`config.mk`:
```
export PLATFORM = ihp-sg13g2
export DESIGN_NAME = hsv_color_judge
export DESIGN_NICKNAME = d
export VERILOG_FILES = /design/src/rtl/hsv_pkg.sv /design/src/rtl/hsv_classify.sv /design/src/rtl/hsv_color_judge.sv
export SDC_FILE = /design/constraint.sdc
export NUM_CORES = 1
export LEC_CHECK = 0
export BUFFER_PORTS_ARGS = -buffer_cell sg13g2_buf_1
export CORE_ASPECT_RATIO = 2
export CORE_MARGIN = 24
export CORE_UTILIZATION = 40
export DETAILED_ROUTE_END_ITERATION = 16
export SETUP_SLACK_MARGIN = 0.05
export SLEW_MARGIN = 20
export SYNTH_ARGS = -nofsm -noshare
export SYNTH_HDL_FRONTEND = slang
export SYNTH_SLANG_ARGS = --single-unit
```
`constraint.sdc`:
```
create_clock -name clk -period 5.2 [get_ports clk]
set_input_delay 0.78 -clock clk [delete_from_list [all_inputs] [get_ports clk]]
set_output_delay 0.78 -clock clk [all_outputs]
set_load 0.01 [all_outputs]
```
`src/rtl/hsv_pkg.sv`:
```
// hsv_pkg: shared class codes, hue bin edges, FSM states and pixel classifier for the HSV colour judge
package hsv_pkg;

    localparam int DEF_CNT_W = 20;
    localparam int DEF_MIN_PIX = 1024;
    localparam logic [7:0] DEF_V_MIN = 8'd40;
    localparam logic [7:0] DEF_S_MIN = 8'd60;

    localparam logic [8:0] HUE_YELLOW = 9'd30;
    localparam logic [8:0] HUE_GREEN = 9'd90;
    localparam logic [8:0] HUE_CYAN = 9'd150;
    localparam logic [8:0] HUE_BLUE = 9'd210;
    localparam logic [8:0] HUE_MAGENTA = 9'd270;
    localparam logic [8:0] HUE_RED = 9'd330;

    typedef enum logic [2:0] {
        CLS_NONE,
        CLS_RED,
        CLS_YELLOW,
        CLS_GREEN,
        CLS_CYAN,
        CLS_BLUE,
        CLS_MAGENTA,
        CLS_GRAY
    } cls_t;

    typedef enum logic [2:0] {
        S_IDLE,
        S_ACC,
        S_FLUSH,
        S_CMP,
        S_DONE
    } state_t;

    // Dark pixels are BLACK (shares code 0 with NONE), washed-out pixels are GRAY,
    // everything else falls into a 60-degree hue bin; out-of-range hue counts as RED.
    function automatic cls_t hue_class(
        input logic [8:0] h,
        input logic [7:0] s,
        input logic [7:0] v,
        input logic [7:0] v_min,
        input logic [7:0] s_min
    );
        return v < v_min ? CLS_NONE :
               s < s_min ? CLS_GRAY :
               (h < HUE_YELLOW || h >= HUE_RED) ? CLS_RED :
               h < HUE_GREEN ? CLS_YELLOW :
               h < HUE_CYAN ? CLS_GREEN :
               h < HUE_BLUE ? CLS_CYAN :
               h < HUE_MAGENTA ? CLS_BLUE : CLS_MAGENTA;
    endfunction

endpackage

```
`src/rtl/hsv_classify.sv`:
```
// hsv_classify: registered per-pixel HSV to colour-class mapper
module hsv_classify
    import hsv_pkg::*;
#(
    parameter logic [7:0] V_MIN = DEF_V_MIN,
    parameter logic [7:0] S_MIN = DEF_S_MIN
) (
    input  logic       clk,
    input  logic       rst,
    input  logic       in_valid,
    input  logic [8:0] h,
    input  logic [7:0] s,
    input  logic [7:0] v,
    output cls_t       cls,
    output logic       cls_valid
);

    // One-cycle classification stage with its own valid bit
    always_ff @(posedge clk or negedge rst) begin
        if (!rst) begin
            cls <= CLS_NONE;
            cls_valid <= 1'b0;
        end else begin
            cls <= hue_class(h, s, v, V_MIN, S_MIN);
            cls_valid <= in_valid;
        end
    end

endmodule

```
`src/rtl/hsv_color_judge.sv`:
```
// hsv_color_judge: per-frame colour-class histogram with sequential dominant-class scan
module hsv_color_judge
    import hsv_pkg::*;
#(
    parameter int CNT_W = DEF_CNT_W,
    parameter logic [7:0] V_MIN = DEF_V_MIN,
    parameter logic [7:0] S_MIN = DEF_S_MIN,
    parameter logic [CNT_W-1:0] MIN_PIX = CNT_W'(DEF_MIN_PIX)
) (
    input  logic             clk,
    input  logic             rst,
    input  logic             frame_start,
    input  logic             frame_end,
    input  logic             pix_valid,
    input  logic [8:0]       hsv_h,
    input  logic [7:0]       hsv_s,
    input  logic [7:0]       hsv_v,
    output logic [2:0]       color_id,
    output logic [CNT_W-1:0] color_cnt,
    output logic             color_valid,
    output logic             busy
);

    state_t state;
    cls_t pix_cls;
    logic pix_hit;
    logic [2:0] idx;
    logic [CNT_W-1:0] counts [8];
    logic [CNT_W-1:0] best_cnt;
    cls_t best_id;
    logic take;
    logic [CNT_W-1:0] scan_cnt;
    cls_t scan_id;
    logic clear;

    hsv_classify #(.V_MIN(V_MIN), .S_MIN(S_MIN)) u_classify (
        .clk(clk),
        .rst(rst),
        .in_valid(pix_valid && state == S_ACC),
        .h(hsv_h),
        .s(hsv_s),
        .v(hsv_v),
        .cls(pix_cls),
        .cls_valid(pix_hit)
    );

    assign busy = state == S_CMP;
    assign clear = frame_start && (state == S_IDLE || state == S_ACC);

    // One scan step: class 0 never wins, ties keep the earlier (lower) class
    always_comb begin
        take = idx != 3'd0 && counts[idx] > best_cnt;
        scan_cnt = take ? counts[idx] : best_cnt;
        scan_id = take ? cls_t'(idx) : best_id;
    end

    // Class histogram: window start clears, drained pixels still land during FLUSH
    always_ff @(posedge clk or negedge rst) begin
        if (!rst) begin
            for (int k = 0; k < 8; k++) counts[k] <= '0;
        end else if (clear) begin
            for (int k = 0; k < 8; k++) counts[k] <= '0;
        end else if (pix_hit && (state == S_ACC || state == S_FLUSH) && counts[pix_cls] != '1) begin
            counts[pix_cls] <= counts[pix_cls] + 1'b1;
        end
    end

    // Frame FSM; the result registers load on the last scan step so color_valid coincides with DONE
    always_ff @(posedge clk or negedge rst) begin
        if (!rst) begin
            state <= S_IDLE;
            idx <= 3'd0;
            best_cnt <= '0;
            best_id <= CLS_NONE;
            color_id <= 3'd0;
            color_cnt <= '0;
            color_valid <= 1'b0;
        end else begin
            color_valid <= 1'b0;
            case (state)
                S_IDLE: state <= frame_start ? S_ACC : S_IDLE;
                S_ACC: state <= (frame_end && !frame_start) ? S_FLUSH : S_ACC;
                S_FLUSH: begin
                    state <= S_CMP;
                    idx <= 3'd0;
                    best_cnt <= '0;
                    best_id <= CLS_NONE;
                end
                S_CMP: begin
                    best_cnt <= scan_cnt;
                    best_id <= scan_id;
                    idx <= idx + 3'd1;
                    if (idx == 3'd7) begin
                        state <= S_DONE;
                        color_id <= scan_cnt < MIN_PIX ? CLS_NONE : scan_id;
                        color_cnt <= scan_cnt;
                        color_valid <= 1'b1;
                    end
                end
                default: state <= S_IDLE;
            endcase
        end
    end

endmodule

```
`ihp-sg13g2_excerpts/config.mk`:
```
# From ihp-sg13g2/config.mk (excerpt)
# A value set with ?= is a default, which the design's own settings replace.
export DONT_USE_CELLS += \
sg13g2_lgcp_1 \
sg13g2_sighold \
sg13g2_slgcp_1 \
sg13g2_dfrbp_2
export IO_PLACER_V ?= Metal2
export IO_PLACER_H ?= Metal3
export MIN_ROUTING_LAYER    ?= Metal2
export MAX_ROUTING_LAYER    ?= Metal5
```
`ihp-sg13g2_excerpts/tech.lef`:
```
# From ihp-sg13g2/lef/sg13g2_tech.lef (excerpt)
LAYER Metal1
  TYPE ROUTING ;
  DIRECTION HORIZONTAL ;
  PITCH 0.42 ;
  WIDTH 0.16 ;
END Metal1
LAYER Metal2
  TYPE ROUTING ;
  DIRECTION VERTICAL ;
  PITCH 0.48 ;
  WIDTH 0.20 ;
END Metal2
LAYER Metal3
  TYPE ROUTING ;
  DIRECTION HORIZONTAL ;
  PITCH 0.42 ;
  WIDTH 0.20 ;
END Metal3
LAYER Metal4
  TYPE ROUTING ;
  DIRECTION VERTICAL ;
  PITCH 0.48 ;
  WIDTH 0.20 ;
END Metal4
LAYER Metal5
  TYPE ROUTING ;
  DIRECTION HORIZONTAL ;
  PITCH 0.42 ;
  WIDTH 0.20 ;
END Metal5
# From ihp-sg13g2/lef/sg13g2_stdcell.lef (excerpt)
SITE CoreSite
  CLASS CORE ;
  SIZE 0.48 BY 3.78 ;
END CoreSite
```
`ihp-sg13g2_excerpts/setRC.tcl`:
```
# From ihp-sg13g2/setRC.tcl (excerpt)
# kohm/um and pF/um, for estimates until the routed wires are extracted.
set_layer_rc -layer Metal2 -resistance 2.53519E-03 -capacitance 1.69121E-04
set_layer_rc -layer Metal3 -resistance 1.54329E-03 -capacitance 1.82832E-04
set_layer_rc -layer Metal4 -resistance 6.31424E-04 -capacitance 1.66454E-04
set_layer_rc -layer Metal5 -resistance 6.84051E-04 -capacitance 8.57431E-05
set_wire_rc -signal -resistance 2.07259E-03 -capacitance 1.73072E-04
set_wire_rc -clock -resistance 2.48603E-03 -capacitance 1.44812E-04
```
`ihp-sg13g2_excerpts/cells.lib`:
```
/* An excerpt, not the whole library; the values are those that the flow read. It holds, for a
   selection of cell families, the type with the most total area after synthesis of run 1. Some
   cells of the worst setup path after layout of run 1 are included. Some of that path's arcs have
   their delay table, with only the index points near the path's slews and loads. Of an arc's
   conditions, only those that set its delay on the path are kept. The other tables are samples, cut
   to their first index points. Everything else is left out. */
/* ihp-sg13g2/lib/sg13g2_stdcell_typ_1p20V_25C.lib */
library (sg13g2_stdcell_typ_1p20V_25C) {
  delay_model : table_lookup;
  capacitive_load_unit (1,pf);
  leakage_power_unit : "1pW";
  time_unit : "1ns";
  voltage_unit : "1V";
  nom_temperature : 25;
  nom_voltage : 1.2;
  operating_conditions (sg13g2_stdcell_typ_1p20V_25C) {
    process : 1;
    temperature : 25;
    voltage : 1.2;
  }
  power_lut_template (POWER_7x7ds1) {
    variable_1 : input_transition_time;
    variable_2 : total_output_net_capacitance;
  }
  lu_table_template (TIMING_DELAY_7x7ds1) {
    variable_1 : input_net_transition;
    variable_2 : total_output_net_capacitance;
  }
  power_lut_template (passive_POWER_7x1ds1) {
    variable_1 : input_transition_time;
  }
  cell (sg13g2_a221oi_1) {
    area : 14.5152;
    pin (Y) {
      direction : "output";
      function : "!((A1*A2)+(B1*B2)+C1)";
      max_capacitance : 0.3;
      timing () {
        related_pin : "B2";
        timing_sense : negative_unate;
        timing_type : combinational;
        when : "(A1 * !A2 * B1 * !C1)";
        cell_rise (TIMING_DELAY_7x7ds1) {
          index_1 ("0.0966, 0.174, 0.3294");
          index_2 ("0.001, 0.0234");
          values ( \
            "0.136267, 0.33759", \
            "0.157489, 0.364341", \
            "0.190059, 0.415989" \
          );
        }
      }
    }
    pin (A1) {
      direction : "input";
      capacitance : 0.00296655;
    }
    pin (A2) {
      direction : "input";
      capacitance : 0.00300247;
    }
    pin (B1) {
      direction : "input";
      capacitance : 0.00292453;
    }
    pin (B2) {
      direction : "input";
      capacitance : 0.00302059;
    }
    pin (C1) {
      direction : "input";
      capacitance : 0.0028559;
    }
  }
  cell (sg13g2_dfrbpq_1) {
    area : 48.9888;
    cell_leakage_power : 510.516;
    pin (Q) {
      direction : "output";
      function : "IQ";
      max_capacitance : 0.3;
      timing () {
        related_pin : "CLK";
        timing_sense : non_unate;
        timing_type : rising_edge;
        cell_rise (TIMING_DELAY_7x7ds1) {
          index_1 ("0.0186, 0.0966");
          index_2 ("0.001, 0.0234");
          values ( \
            "0.156312, 0.221556", \
            "0.193883, 0.259702" \
          );
        }
      }
    }
    pin (CLK) {
      direction : "input";
      capacitance : 0.00276968;
      internal_power () {
        rise_power (passive_POWER_7x1ds1) {
          index_1 ("0.0186, 0.0966");
          values ( \
            "0.0110468, 0.0106605" \
          );
        }
      }
    }
    pin (D) {
      direction : "input";
      capacitance : 0.00141962;
    }
    pin (RESET_B) {
      direction : "input";
      capacitance : 0.00508666;
    }
    ff (IQ,IQN) {
      clear : "RESET_B'";
      clocked_on : "CLK";
      next_state : "D";
    }
  }
  cell (sg13g2_nand2_2) {
    area : 10.8864;
    cell_leakage_power : 160.595;
    pin (Y) {
      direction : "output";
      function : "!(A*B)";
      max_capacitance : 0.6;
    }
    pin (A) {
      direction : "input";
      capacitance : 0.00559162;
    }
    pin (B) {
      direction : "input";
      capacitance : 0.00571313;
    }
  }
  cell (sg13g2_nand4_1) {
    area : 10.8864;
    pin (Y) {
      direction : "output";
      function : "!(A*B*C*D)";
      max_capacitance : 0.3;
      timing () {
        related_pin : "D";
        timing_sense : negative_unate;
        timing_type : combinational;
        cell_fall (TIMING_DELAY_7x7ds1) {
          index_1 ("0.0966, 0.174, 0.3294");
          index_2 ("0.001, 0.0234");
          values ( \
            "0.108794, 0.289985", \
            "0.1265, 0.313436", \
            "0.15249, 0.354015" \
          );
        }
      }
    }
    pin (A) {
      direction : "input";
      capacitance : 0.00287103;
    }
    pin (B) {
      direction : "input";
      capacitance : 0.00301034;
    }
    pin (C) {
      direction : "input";
      capacitance : 0.00302907;
    }
    pin (D) {
      direction : "input";
      capacitance : 0.00299934;
    }
  }
  cell (sg13g2_nor4_2) {
    area : 21.7728;
    pin (Y) {
      direction : "output";
      function : "!(A+B+C+D)";
      max_capacitance : 0.6;
      timing () {
        related_pin : "C";
        timing_sense : negative_unate;
        timing_type : combinational;
        cell_rise (TIMING_DELAY_7x7ds1) {
          index_1 ("0.174, 0.3294");
          index_2 ("0.001, 0.0468");
          values ( \
            "0.13108, 0.416917", \
            "0.153907, 0.466131" \
          );
        }
      }
    }
    pin (A) {
      direction : "input";
      capacitance : 0.00575888;
    }
    pin (B) {
      direction : "input";
      capacitance : 0.00571716;
    }
    pin (C) {
      direction : "input";
      capacitance : 0.00567206;
    }
    pin (D) {
      direction : "input";
      capacitance : 0.00553397;
    }
  }
  cell (sg13g2_o21ai_1) {
    area : 9.072;
    cell_leakage_power : 126.64;
    pin (Y) {
      direction : "output";
      function : "!((A1+A2)*B1)";
      max_capacitance : 0.3;
      internal_power () {
        related_pin : "B1";
        rise_power (POWER_7x7ds1) {
          index_1 ("0.0186, 0.0966, 0.174");
          index_2 ("0.001, 0.0234");
          values ( \
            "0.00172614, 0.00224959", \
            "0.00156982, 0.00200902", \
            "0.00172095, 0.00186158" \
          );
        }
      }
    }
    pin (A1) {
      direction : "input";
      capacitance : 0.00337155;
    }
    pin (A2) {
      direction : "input";
      capacitance : 0.0033406;
    }
    pin (B1) {
      direction : "input";
      capacitance : 0.00320963;
    }
  }
}
```
== Cells and area after synthesis of run 1, for the excerpt's cell types ==
Cells by type
  dfrbpq_1: count 217, total area 10630.6 um^2
  o21ai_1: count 211, total area 1914.2 um^2
  nand2_2: count 160, total area 1741.8 um^2
  a221oi_1: count 22, total area 319.3 um^2
  nand4_1: count 12, total area 130.6 um^2
  nor4_2: count 3, total area 65.3 um^2
  types not in the excerpt (32): count 766, total area 9211.4 um^2
  all cells: count 1391, total area 24013.3 um^2

== Cell delays on the worst setup path of the routed design of run 1 ==
With extracted wires. A load is pins plus wire; the timer also models wire resistance, so a delay can differ from the table's value at that load.
Launch
  path kind: reg2reg
  launch clock arrival: 0.2482 ns
Arc by arc
  dfrbpq_1: timing arc CLK to Q, transitions rise to rise, wire delay to the input 0.0000 ns, input transition 0.0223 ns, fanout 3, load 0.0152 pF, arc delay 0.1993 ns, arrival at the output 0.4475 ns
  buf_1: timing arc A to X, transitions rise to rise, wire delay to the input 0.0003 ns, input transition 0.0700 ns, fanout 7, load 0.0514 pF, arc delay 0.2149 ns, arrival at the output 0.6626 ns
  buf_1: timing arc A to X, transitions rise to rise, wire delay to the input 0.0022 ns, input transition 0.2142 ns, fanout 8, load 0.0385 pF, arc delay 0.2207 ns, arrival at the output 0.8855 ns
  buf_1: timing arc A to X, transitions rise to rise, wire delay to the input 0.0006 ns, input transition 0.1627 ns, fanout 6, load 0.0446 pF, arc delay 0.2263 ns, arrival at the output 1.1125 ns
  nand3b_1: timing arc B to Y, transitions rise to fall, wire delay to the input 0.0007 ns, input transition 0.1872 ns, fanout 1, load 0.0038 pF, arc delay 0.1200 ns, arrival at the output 1.2332 ns
  nand2_1: timing arc B to Y, transitions fall to rise, wire delay to the input 0.0000 ns, input transition 0.0765 ns, fanout 1, load 0.0040 pF, arc delay 0.0558 ns, arrival at the output 1.2890 ns
  a22oi_1: timing arc A2 to Y, transitions rise to fall, wire delay to the input 0.0000 ns, input transition 0.0403 ns, fanout 3, load 0.0122 pF, arc delay 0.1051 ns, arrival at the output 1.3941 ns
  a221oi_1: timing arc B2 to Y, transitions fall to rise, wire delay to the input 0.0001 ns, input transition 0.1319 ns, fanout 4, load 0.0218 pF, arc delay 0.3352 ns, arrival at the output 1.7294 ns
  nand4_1: timing arc D to Y, transitions rise to fall, wire delay to the input 0.0003 ns, input transition 0.3283 ns, fanout 3, load 0.0187 pF, arc delay 0.3113 ns, arrival at the output 2.0410 ns
  nand3b_1: timing arc A_N to Y, transitions fall to fall, wire delay to the input 0.0005 ns, input transition 0.2486 ns, fanout 2, load 0.0275 pF, arc delay 0.3025 ns, arrival at the output 2.3440 ns
  nor4_2: timing arc C to Y, transitions fall to rise, wire delay to the input 0.0010 ns, input transition 0.2473 ns, fanout 4, load 0.0294 pF, arc delay 0.3266 ns, arrival at the output 2.6716 ns
  nor3_2: timing arc C to Y, transitions rise to fall, wire delay to the input 0.0004 ns, input transition 0.3085 ns, fanout 4, load 0.0300 pF, arc delay 0.1513 ns, arrival at the output 2.8233 ns
  a21oi_2: timing arc A2 to Y, transitions fall to rise, wire delay to the input 0.0002 ns, input transition 0.1142 ns, fanout 8, load 0.0880 pF, arc delay 0.3434 ns, arrival at the output 3.1670 ns
  buf_1: timing arc A to X, transitions rise to rise, wire delay to the input 0.0006 ns, input transition 0.3815 ns, fanout 8, load 0.0946 pF, arc delay 0.4069 ns, arrival at the output 3.5744 ns
  a22oi_1: timing arc A2 to Y, transitions rise to fall, wire delay to the input 0.0006 ns, input transition 0.3880 ns, fanout 1, load 0.0045 pF, arc delay 0.1593 ns, arrival at the output 3.7343 ns
  inv_1: timing arc A to Y, transitions fall to rise, wire delay to the input 0.0001 ns, input transition 0.0973 ns, fanout 1, load 0.0022 pF, arc delay 0.0446 ns, arrival at the output 3.7790 ns
At the end point
  data arrival time: 3.7790 ns
  data required time: 5.3322 ns
  setup slack: 1.5532 ns

==> implementation parameters, run 1 <==
Parameter                              Value

Outcome
  Status ... completed

Clock tree
  Number of hold buffers added after CTS ... 0
  Count of instances resized after the clock tree is built ... 0
  Setup Fix Bufs, Post-CTS ... 0
  Clock root buffer ... sg13g2_buf_16
  Clock latency on the worst-skew pair ... 0.26 ns
  # clock sinks ... 217
  H-tree Lvls ... 2
  Number of buffers on the longest clock path ... 3
  TritonCTS Buffers ... 33
  Clock tree from TritonCTS ... done
  Clock input transition at the sequential cells of the worst setup and hold paths ... 0.02 ns

Worst setup path
  Worst R2R Setup Slack ... ~1.6 ns
  Setup CP Type ... reg2reg
  Worst reg2reg startpoint ... u_classify.cls[2]$_DFF_PN0_
  Nature of the critical path endpoint ... register
  Required @ worst endpoint ... roughly 5.3 ns
  Worst-path fanout max ... 8
  End of the worst register-to-register path ... counts[140]$_DFFE_PN0P_
  Type of origin of the critical path ... register
  Data arrival time at the worst-slack endpoint ... ~3.8 ns
  Worst-case reg-to-reg path depth ... 15

Pwr
  Worst IR Drop VDD ... 0.00342 V
  Switching fraction of total power ... 31.2%
  Int Power ... 4.21 mW
  Share of power burned in combinational logic ... 33.5%
  Clock network fraction of design power ... 23.8%
  Switching Power ... ~1.9 mW
  Leak Pwr ... ~2300 nW
  Sequential group share of total power ... a little over two fifths
  Ratio of total power to cell area ... 243 nW/um2

Finish
  Post-route design area ... 25,200 um2
  Net count of the finished layout ... between 1,500 and 2,000
  Fraction of layout cells with a size suffix above 1 ... 14.3%
  Most common cell after layout, fill and taps aside ... sg13g2_dfrbpq_1
  Layout Area Growth over Synthesis ... 4.95%
  Diodes inserted ... 0
  Commonest non-fill, non-tap cells in the layout ... 217 x sg13g2_dfrbpq_1, 211 x sg13g2_o21ai_1, 188 x sg13g2_buf_1, 160 x sg13g2_nand2_2, 71 x sg13g2_mux2_1

Floorplanning
  Starting Density ... 40.4%
  Inserted tap cell count ... 0
  IO Count ... 55
  Area of the core ... 59,400 um2
  Die footprint ... just under 90,000 um2
  Vertical die dimension ... 395 um
  Floorplan die width ... 221 um
  Num rows ... 91

Hold path
  Hold Path Class ... reg2reg
  Worst hold endpoint ... counts[115]$_DFFE_PN0P_
  Launch point of the worst hold path ... counts[115]$_DFFE_PN0P_
  Hold depth ... 2

Synthesis
  Post-Synthesis Cell Area ... 24,000 um2
  Largest family of logic cells by synthesized area ... simple AND/OR/NAND/NOR gates
  Proportion of synthesized area in mux cells ... 9.65%
  Top cell type's share of synthesized area ... 44.3%
  Fraction of the yosys area taken by sequential cells ... 44.3%
  Yosys warnings ... 1
  Number of library cell types mapped by synthesis ... 38
  Compound-Gate Fraction of Synth Area ... 15.0%
  Number of cells produced by synthesis ... 1,391
  Flop and latch count out of synthesis ... approximately 220
  Main flop type after synthesis ... sg13g2_dfrbpq_1
  Xor-xnor portion of the synthesized cell area ... about 1.6%
  Simple-Gate Fraction of Synth Area ... slightly above 20%
  Syn Nets ... about 1,400
  Average cell area after synthesis ... 17.3 um2
  Cell types with the largest area share after synthesis ... sg13g2_dfrbpq_1 44%, sg13g2_o21ai_1 8.0%, sg13g2_nand2_2 7.3%, sg13g2_mux2_1 5.4%, sg13g2_mux4_1 4.3%
  Cell type with the highest aggregate area in the netlist ... sg13g2_dfrbpq_1

Drt
  DR WL/cell ... 37.7 um
  Router iterations before antenna repair ... 4
  Total vias in the final route ... ~11,000
  DRC errors left ... 0
  Vias per Instance ... 7.58
  Initial detailed-routing violation count ... between 900 and 1,000
  Total Routed Length ... 56,600 um
  Antenna Violating Nets Remaining ... 0

Timing
  Min Hold Slack ... 0.286 ns
  Final Hold Fails ... 0
  Peak clock frequency supported by timing ... 274 MHz
  Final critical-path share of the clock period ... 70.1%
  Count of final setup violators ... 0
  Setup repair after global routing missed its margin ... no
  Final period demand of the worst path ... 3.65 ns
  Final Slew Violations ... 0
  Worst Skew ... 0.0107 ns
  Setup TNS after final layout ... 0 ns
  Worst max-slew margin expressed relative to the limit ... 75.7%
  Max-fanout violation count ... 0
  Measured slew at the worst slew-check pin ... 0.609 ns

GRT
  Number of antenna violations at the first check in global routing ... 0
  Vias in the first global route ... approximately 11,000
  Tot GR Track Use ... 8.52%
  Maximum number of pins on one net before global-route repair ... 9
  First-pass GRT wire length ... around 83,000 um
  Residual overflow from global routing ... 0

Placement
  Number of port buffers ... 48
  Total cell area at the placement stage ... ~24,000 um2
  Final Wtd Congestion ... about 0.53
  HPWL after DPL ... approximately 44,000 um

Flow run
  Number of max-cap violations ... 0
[logic make-up (layout without fill, tap and decap cells)]
kind of cell           Yosys count  count (layout)
multiplexers                    98              98
AO/OA/AOI/OAI                  362             362
buffers and inverters          179             290
AND/OR/NAND/NOR                508             508
XOR/XNOR                        27              27
flip-flops                     217             217
[power by group through the flow]
stage                     Sequential, mW  Combinational [mW]  Clock, mW
after CTS                           2.62                2.03       1.46
after floorplan                     2.60                1.62          0
after global routing                2.63                2.22       1.52
after detailed placement            2.64                2.02          0
final                               2.62                2.05       1.46
after global placement              2.63                2.01          0
[metal layers]
layer / up-vias / wire (um) / global-route usage [%]
Metal1: 5309 / - / -
Metal2: 5428 / 31300 / 24.9
Metal3: 626 / 19500 / 9.91
Metal4: 21 / 5700 / 0.981
Metal5: - / 113 / 0
[synthesized netlist by cell type (20+ instances only)]
master and count:
sg13g2_nor2_1 52, sg13g2_mux4_1 27, sg13g2_a22oi_1 56, sg13g2_buf_2 29
sg13g2_a221oi_1 22, sg13g2_o21ai_1 211, sg13g2_buf_1 27, sg13g2_nand2_2 160
sg13g2_a21oi_1 47, sg13g2_nor3_1 20, sg13g2_and2_1 32, sg13g2_dfrbpq_1 217
sg13g2_nand2b_1 28, sg13g2_buf_8 39, sg13g2_nand3b_1 21, sg13g2_nand2_1 60
sg13g2_mux2_1 71, sg13g2_inv_1 66, sg13g2_nand3_1 50
[per-stage QoR]
step / setup slack (ns) / total power, mW / util (%) / instances
finish: 1.55 / 6.13 / 42.4 / 1502
global route: 1.29 / 6.37 / 42.4 / 1502
detailed placement: 1.57 / 4.66 / 39.8 / 1467
global placement: 1.63 / 4.64 / 39.8 / 1467
CTS: 1.56 / 6.11 / 42.4 / 1502
floorplan: 3.06 / 4.22 / - / 1391
[critical path, cell delays in order, from the launching register on]
cell and delay, ns:
sg13g2_dfrbpq_1 0.20, sg13g2_buf_1 0.21, sg13g2_buf_1 0.22, sg13g2_buf_1 0.23, sg13g2_nand3b_1 0.12, sg13g2_nand2_1 0.06, sg13g2_a22oi_1 0.11, sg13g2_a221oi_1 0.34
sg13g2_nand4_1 0.31, sg13g2_nand3b_1 0.30, sg13g2_nor4_2 0.33, sg13g2_nor3_2 0.15, sg13g2_a21oi_2 0.34, sg13g2_buf_1 0.41, sg13g2_a22oi_1 0.16, sg13g2_inv_1 0.04
[worst max path at each step]
stage	slack, ns	cells after the start	startpoint	end
finish	1.55	15	u_classify.cls[2]$_DFF_PN0_	counts[140]$_DFFE_PN0P_
global route	1.29	15	u_classify.cls[2]$_DFF_PN0_	counts[70]$_DFFE_PN0P_
CTS	1.56	16	u_classify.cls[2]$_DFF_PN0_	counts[70]$_DFFE_PN0P_
detailed placement	1.57	16	u_classify.cls[2]$_DFF_PN0_	counts[77]$_DFFE_PN0P_
global placement	1.63	14	u_classify.cls[2]$_DFF_PN0_	counts[140]$_DFFE_PN0P_
floorplan	3.06	16	idx[1]$_DFFE_PN0P_	best_cnt[16]$_DFFE_PN0P_
[registers in the layout (all words and copies together), names as in the netlist]
name / flops
color_id: 3
u_classify.cls_valid: 1
u_classify.cls: 3
best_id: 3
idx: 3
best_cnt: 20
state: 3
color_cnt: 20
counts: 160
color_valid: 1
[cell type report]
cell class / count / area [um2]
clock buffer: 34 / 1540
clock inverter: 1 / 5.44
fill: 3587 / 34200
inverter: 66 / 359
multi-input combinational: 995 / 11300
sequential: 217 / 10600
timing repair buffer: 189 / 1370
Power figures use the tool's default switching activity.
==> run 2: changes to the inputs <==
==> constraint.sdc (replaced) <==
create_clock -name clk -period 3 [get_ports clk]
set_input_delay 0.45 -clock clk [delete_from_list [all_inputs] [get_ports clk]]
set_output_delay 0.45 -clock clk [all_outputs]
set_load 0.01 [all_outputs]
==> run 2 against run 1 <==
Cell area rose by 5.8%. Highest routed layer unchanged. Critical path depth rose by 1. Clock skew fell by 0.0020 ns. Combinational power rose by 120%. Clock power rose by 73%. Register-to-register slack got worse by 1.3 ns. Largest power group unchanged. Routed wire length rose by 4.8%.
==> implementation parameters, run 2 (synthesis results as in run 1) <==
Parameter                              Value

Drt
  Metal4 wire len ... between 6000 and 7000 um
  Antenna Violating Nets Remaining ... 0
  Initial detailed-routing violation count ... 825
  DR WL/cell ... ~37 um
  Highest routing layer actually used ... Metal5
  DRC errors left ... 0
  Total Routed Length ... 59,300 um
  Vias per Instance ... 7.37
  Router iterations before antenna repair ... 4
  Total vias in the final route ... ~12,000
  Metal3 layer wire length in the routed design ... 20,200 um
  Post-route Metal2 wirelength ... 32,700 um

Timing
  Measured slew at the worst slew-check pin ... 0.508 ns
  Final Slew Violations ... 0
  Setup TNS after final layout ... 0 ns
  Setup repair after global routing missed its margin ... yes
  Worst max-slew margin expressed relative to the limit ... 79.7%
  Final critical-path share of the clock period ... between 90 and 100%
  Final period demand of the worst path ... 2.76 ns
  Least setup slack across all paths after layout ... between 0.2 and 0.25 ns
  Count of final setup violators ... 0
  Worst Skew ... 0.00873 ns
  Final Hold Fails ... 0
  Peak clock frequency supported by timing ... roughly 360 MHz
  Max-fanout violation count ... 0

Hold path
  Hold Path Class ... reg2reg
  Launch point of the worst hold path ... counts[115]$_DFFE_PN0P_

Pwr
  Worst IR Drop VDD ... 0.00719 V
  Switching fraction of total power ... 30.6%
  Switching Power ... about 3.5 mW
  Ratio of total power to cell area ... 435 nW/um2
  Final Total Pwr ... about 12 mW
  Clock network fraction of design power ... 21.8%
  Sequential group share of total power ... ~40%
  Leak Pwr ... 2210 nW
  Share of power burned in combinational logic ... slightly below 40%
  Int Power ... 8.04 mW

Finish
  Layout Area Growth over Synthesis ... 11.0%
  Post-route design area ... 26,700 um2
  Fraction of layout cells with a size suffix above 1 ... about a fifth
  Max FFs per register ... 160
  Register name with the most flops ... counts
  Diodes inserted ... 0
  Net count of the finished layout ... 1,637
  Most common cell after layout, fill and taps aside ... sg13g2_dfrbpq_1
  Commonest non-fill, non-tap cells in the layout ... 215 x sg13g2_dfrbpq_1, 211 x sg13g2_o21ai_1, 207 x sg13g2_buf_1, 160 x sg13g2_nand2_2, 71 x sg13g2_mux2_1
  Largest regs ... counts (160), best_cnt (20), color_cnt (20)

Worst setup path
  Source of the critical timing path ... u_classify.cls[0]$_DFF_PN0_
  Worst R2R Setup Slack ... 0.24 ns
  Slowest cell delay on critical path ... 0.32 ns
  Count of buffering cells on the critical path with inverters included ... 6
  Required @ worst endpoint ... roughly 3.1 ns
  Worst-path fanout max ... 8
  Worst reg2reg startpoint ... u_classify.cls[0]$_DFF_PN0_
  Cell chain of the critical path ... buf_8 -> buf_1 -> buf_8 -> mux2_1 -> a221oi_1 -> a21o_1 -> o21ai_1 -> nand4_1 -> nand3b_1 -> buf_1 -> nor4_2 -> buf_1 -> nor4_2 -> nand2_2 -> buf_2 -> o21ai_1
  Type of origin of the critical path ... register
  Setup CP Type ... reg2reg
  Most common cell on crit path ... sg13g2_buf_1
  Critical-path top delay cell ... sg13g2_nor4_2
  Kind of cell adding the most delay to the critical path ... buffers and inverters
  Data arrival time at the worst-slack endpoint ... 2.88 ns
  Nature of the critical path endpoint ... register

Floorplanning
  Area of the core ... about 59,000 um2
  Inserted tap cell count ... 0
  Num rows ... between 90 and 100
  Floorplan die width ... 221 um
  Starting Density ... 40.4%
  Die footprint ... 87,300 um2
  Vertical die dimension ... roughly 390 um
  IO Count ... 55

Placement
  HPWL after DPL ... 46,600 um
  Worst slack at placement ... 0.113 ns
  Total cell area at the placement stage ... 24,900 um2
  Final Wtd Congestion ... between 0.5 and 0.6
  Number of port buffers ... 48

Clock tree
  TritonCTS Buffers ... 33
  H-tree Lvls ... 2
  Number of buffers on the longest clock path ... 3
  Clock input transition at the sequential cells of the worst setup and hold paths ... 0.03 ns
  Clock latency on the worst-skew pair ... 0.26 ns
  Number of hold buffers added after CTS ... 0
  Clock tree from TritonCTS ... done
  # clock sinks ... 217
  Clock root buffer ... sg13g2_buf_16

Outcome
  Status ... completed

GRT
  Residual overflow from global routing ... 0
  Vias in the first global route ... about 11,000
  Tot GR Track Use ... 8.93%
  Number of antenna violations at the first check in global routing ... 0
  First-pass GRT wire length ... 86,900 um
  Maximum number of pins on one net before global-route repair ... 9

Flow run
  Number of max-cap violations ... 0
-- run 2: cell count changes in the layout (fill, tap and decap cells not counted) --
cell	before	now
sg13g2_nor4_1	9	8
sg13g2_buf_4	0	17
sg13g2_nor4_2	3	4
sg13g2_dfrbpq_2	0	2
sg13g2_dfrbpq_1	217	215
sg13g2_buf_1	188	207
sg13g2_buf_8	0	30
sg13g2_buf_2	1	40
-- run 2: area by class of cell --
class / count / area (um2)
clock inverter: 1 / 5.44
multi-input combinational: 995 / 11300
inverter: 66 / 359
clock buffer: 34 / 1540
timing repair buffer: 294 / 2820
sequential: 217 / 10600
fill: 3512 / 32800
-- run 2: power by group through the flow --
stage / Combinational, mW / Clock, mW / Sequential (mW)
after global routing: 4.86 / 2.63 / 4.56
final: 4.52 / 2.53 / 4.54
after CTS: 4.40 / 2.54 / 4.54
after global placement: 4.34 / 0 / 4.56
after detailed placement: 4.39 / 0 / 4.57
after floorplan: 2.81 / 0 / 4.51
-- run 2: final timing paths --
| path | endpoint | cells after the start |
|---|---|---|
| min reg2reg | counts[115]$_DFFE_PN0P_ | 2 |
| max in group asynchronous | counts[122]$_DFFE_PN0P_ | 5 |
| min in group asynchronous | color_cnt[4]$_DFFE_PN0P_ | 1 |
| max | counts[53]$_DFFE_PN0P_ | 16 |
| min | counts[115]$_DFFE_PN0P_ | 2 |
| max reg2reg | counts[53]$_DFFE_PN0P_ | 16 |
-- run 2: timing repair --
item | 4_1_cts | 5_1_grt
resized for setup | 0 | 10
setup endpoints to repair | 0 | 159
setup buffers | 0 | 18
-- run 2: metrics by stage --
step / util (%) / instances / hold slack [ns]
final: 44.9 / 1607 / 0.289
after global routing: 44.9 / 1607 / 0.307
after CTS: 44.4 / 1589 / 0.285
after detailed placement: 41.8 / 1554 / 0.277
after global placement: 41.8 / 1554 / 0.274
after floorplan: - / 1391 / 0.263
-- run 2: metal layers --
| layer | track usage (%) | vias to the layer above |
|---|---|---|
| Metal5 | 0 | - |
| Metal4 | 1.53 | 4 |
| Metal3 | 10.2 | 645 |
| Metal2 | 25.8 | 5679 |
| Metal1 | - | 5516 |
-- run 2: tightest hold or removal path, delay by kind of cell, from the launching register on --
| kind | cells | cell delay (ns) |
|---|---|---|
| AND/OR/NAND/NOR | 1 | 0.03 |
| AO/OA/AOI/OAI | 1 | 0.04 |
| flip-flops | 1 | 0.18 |
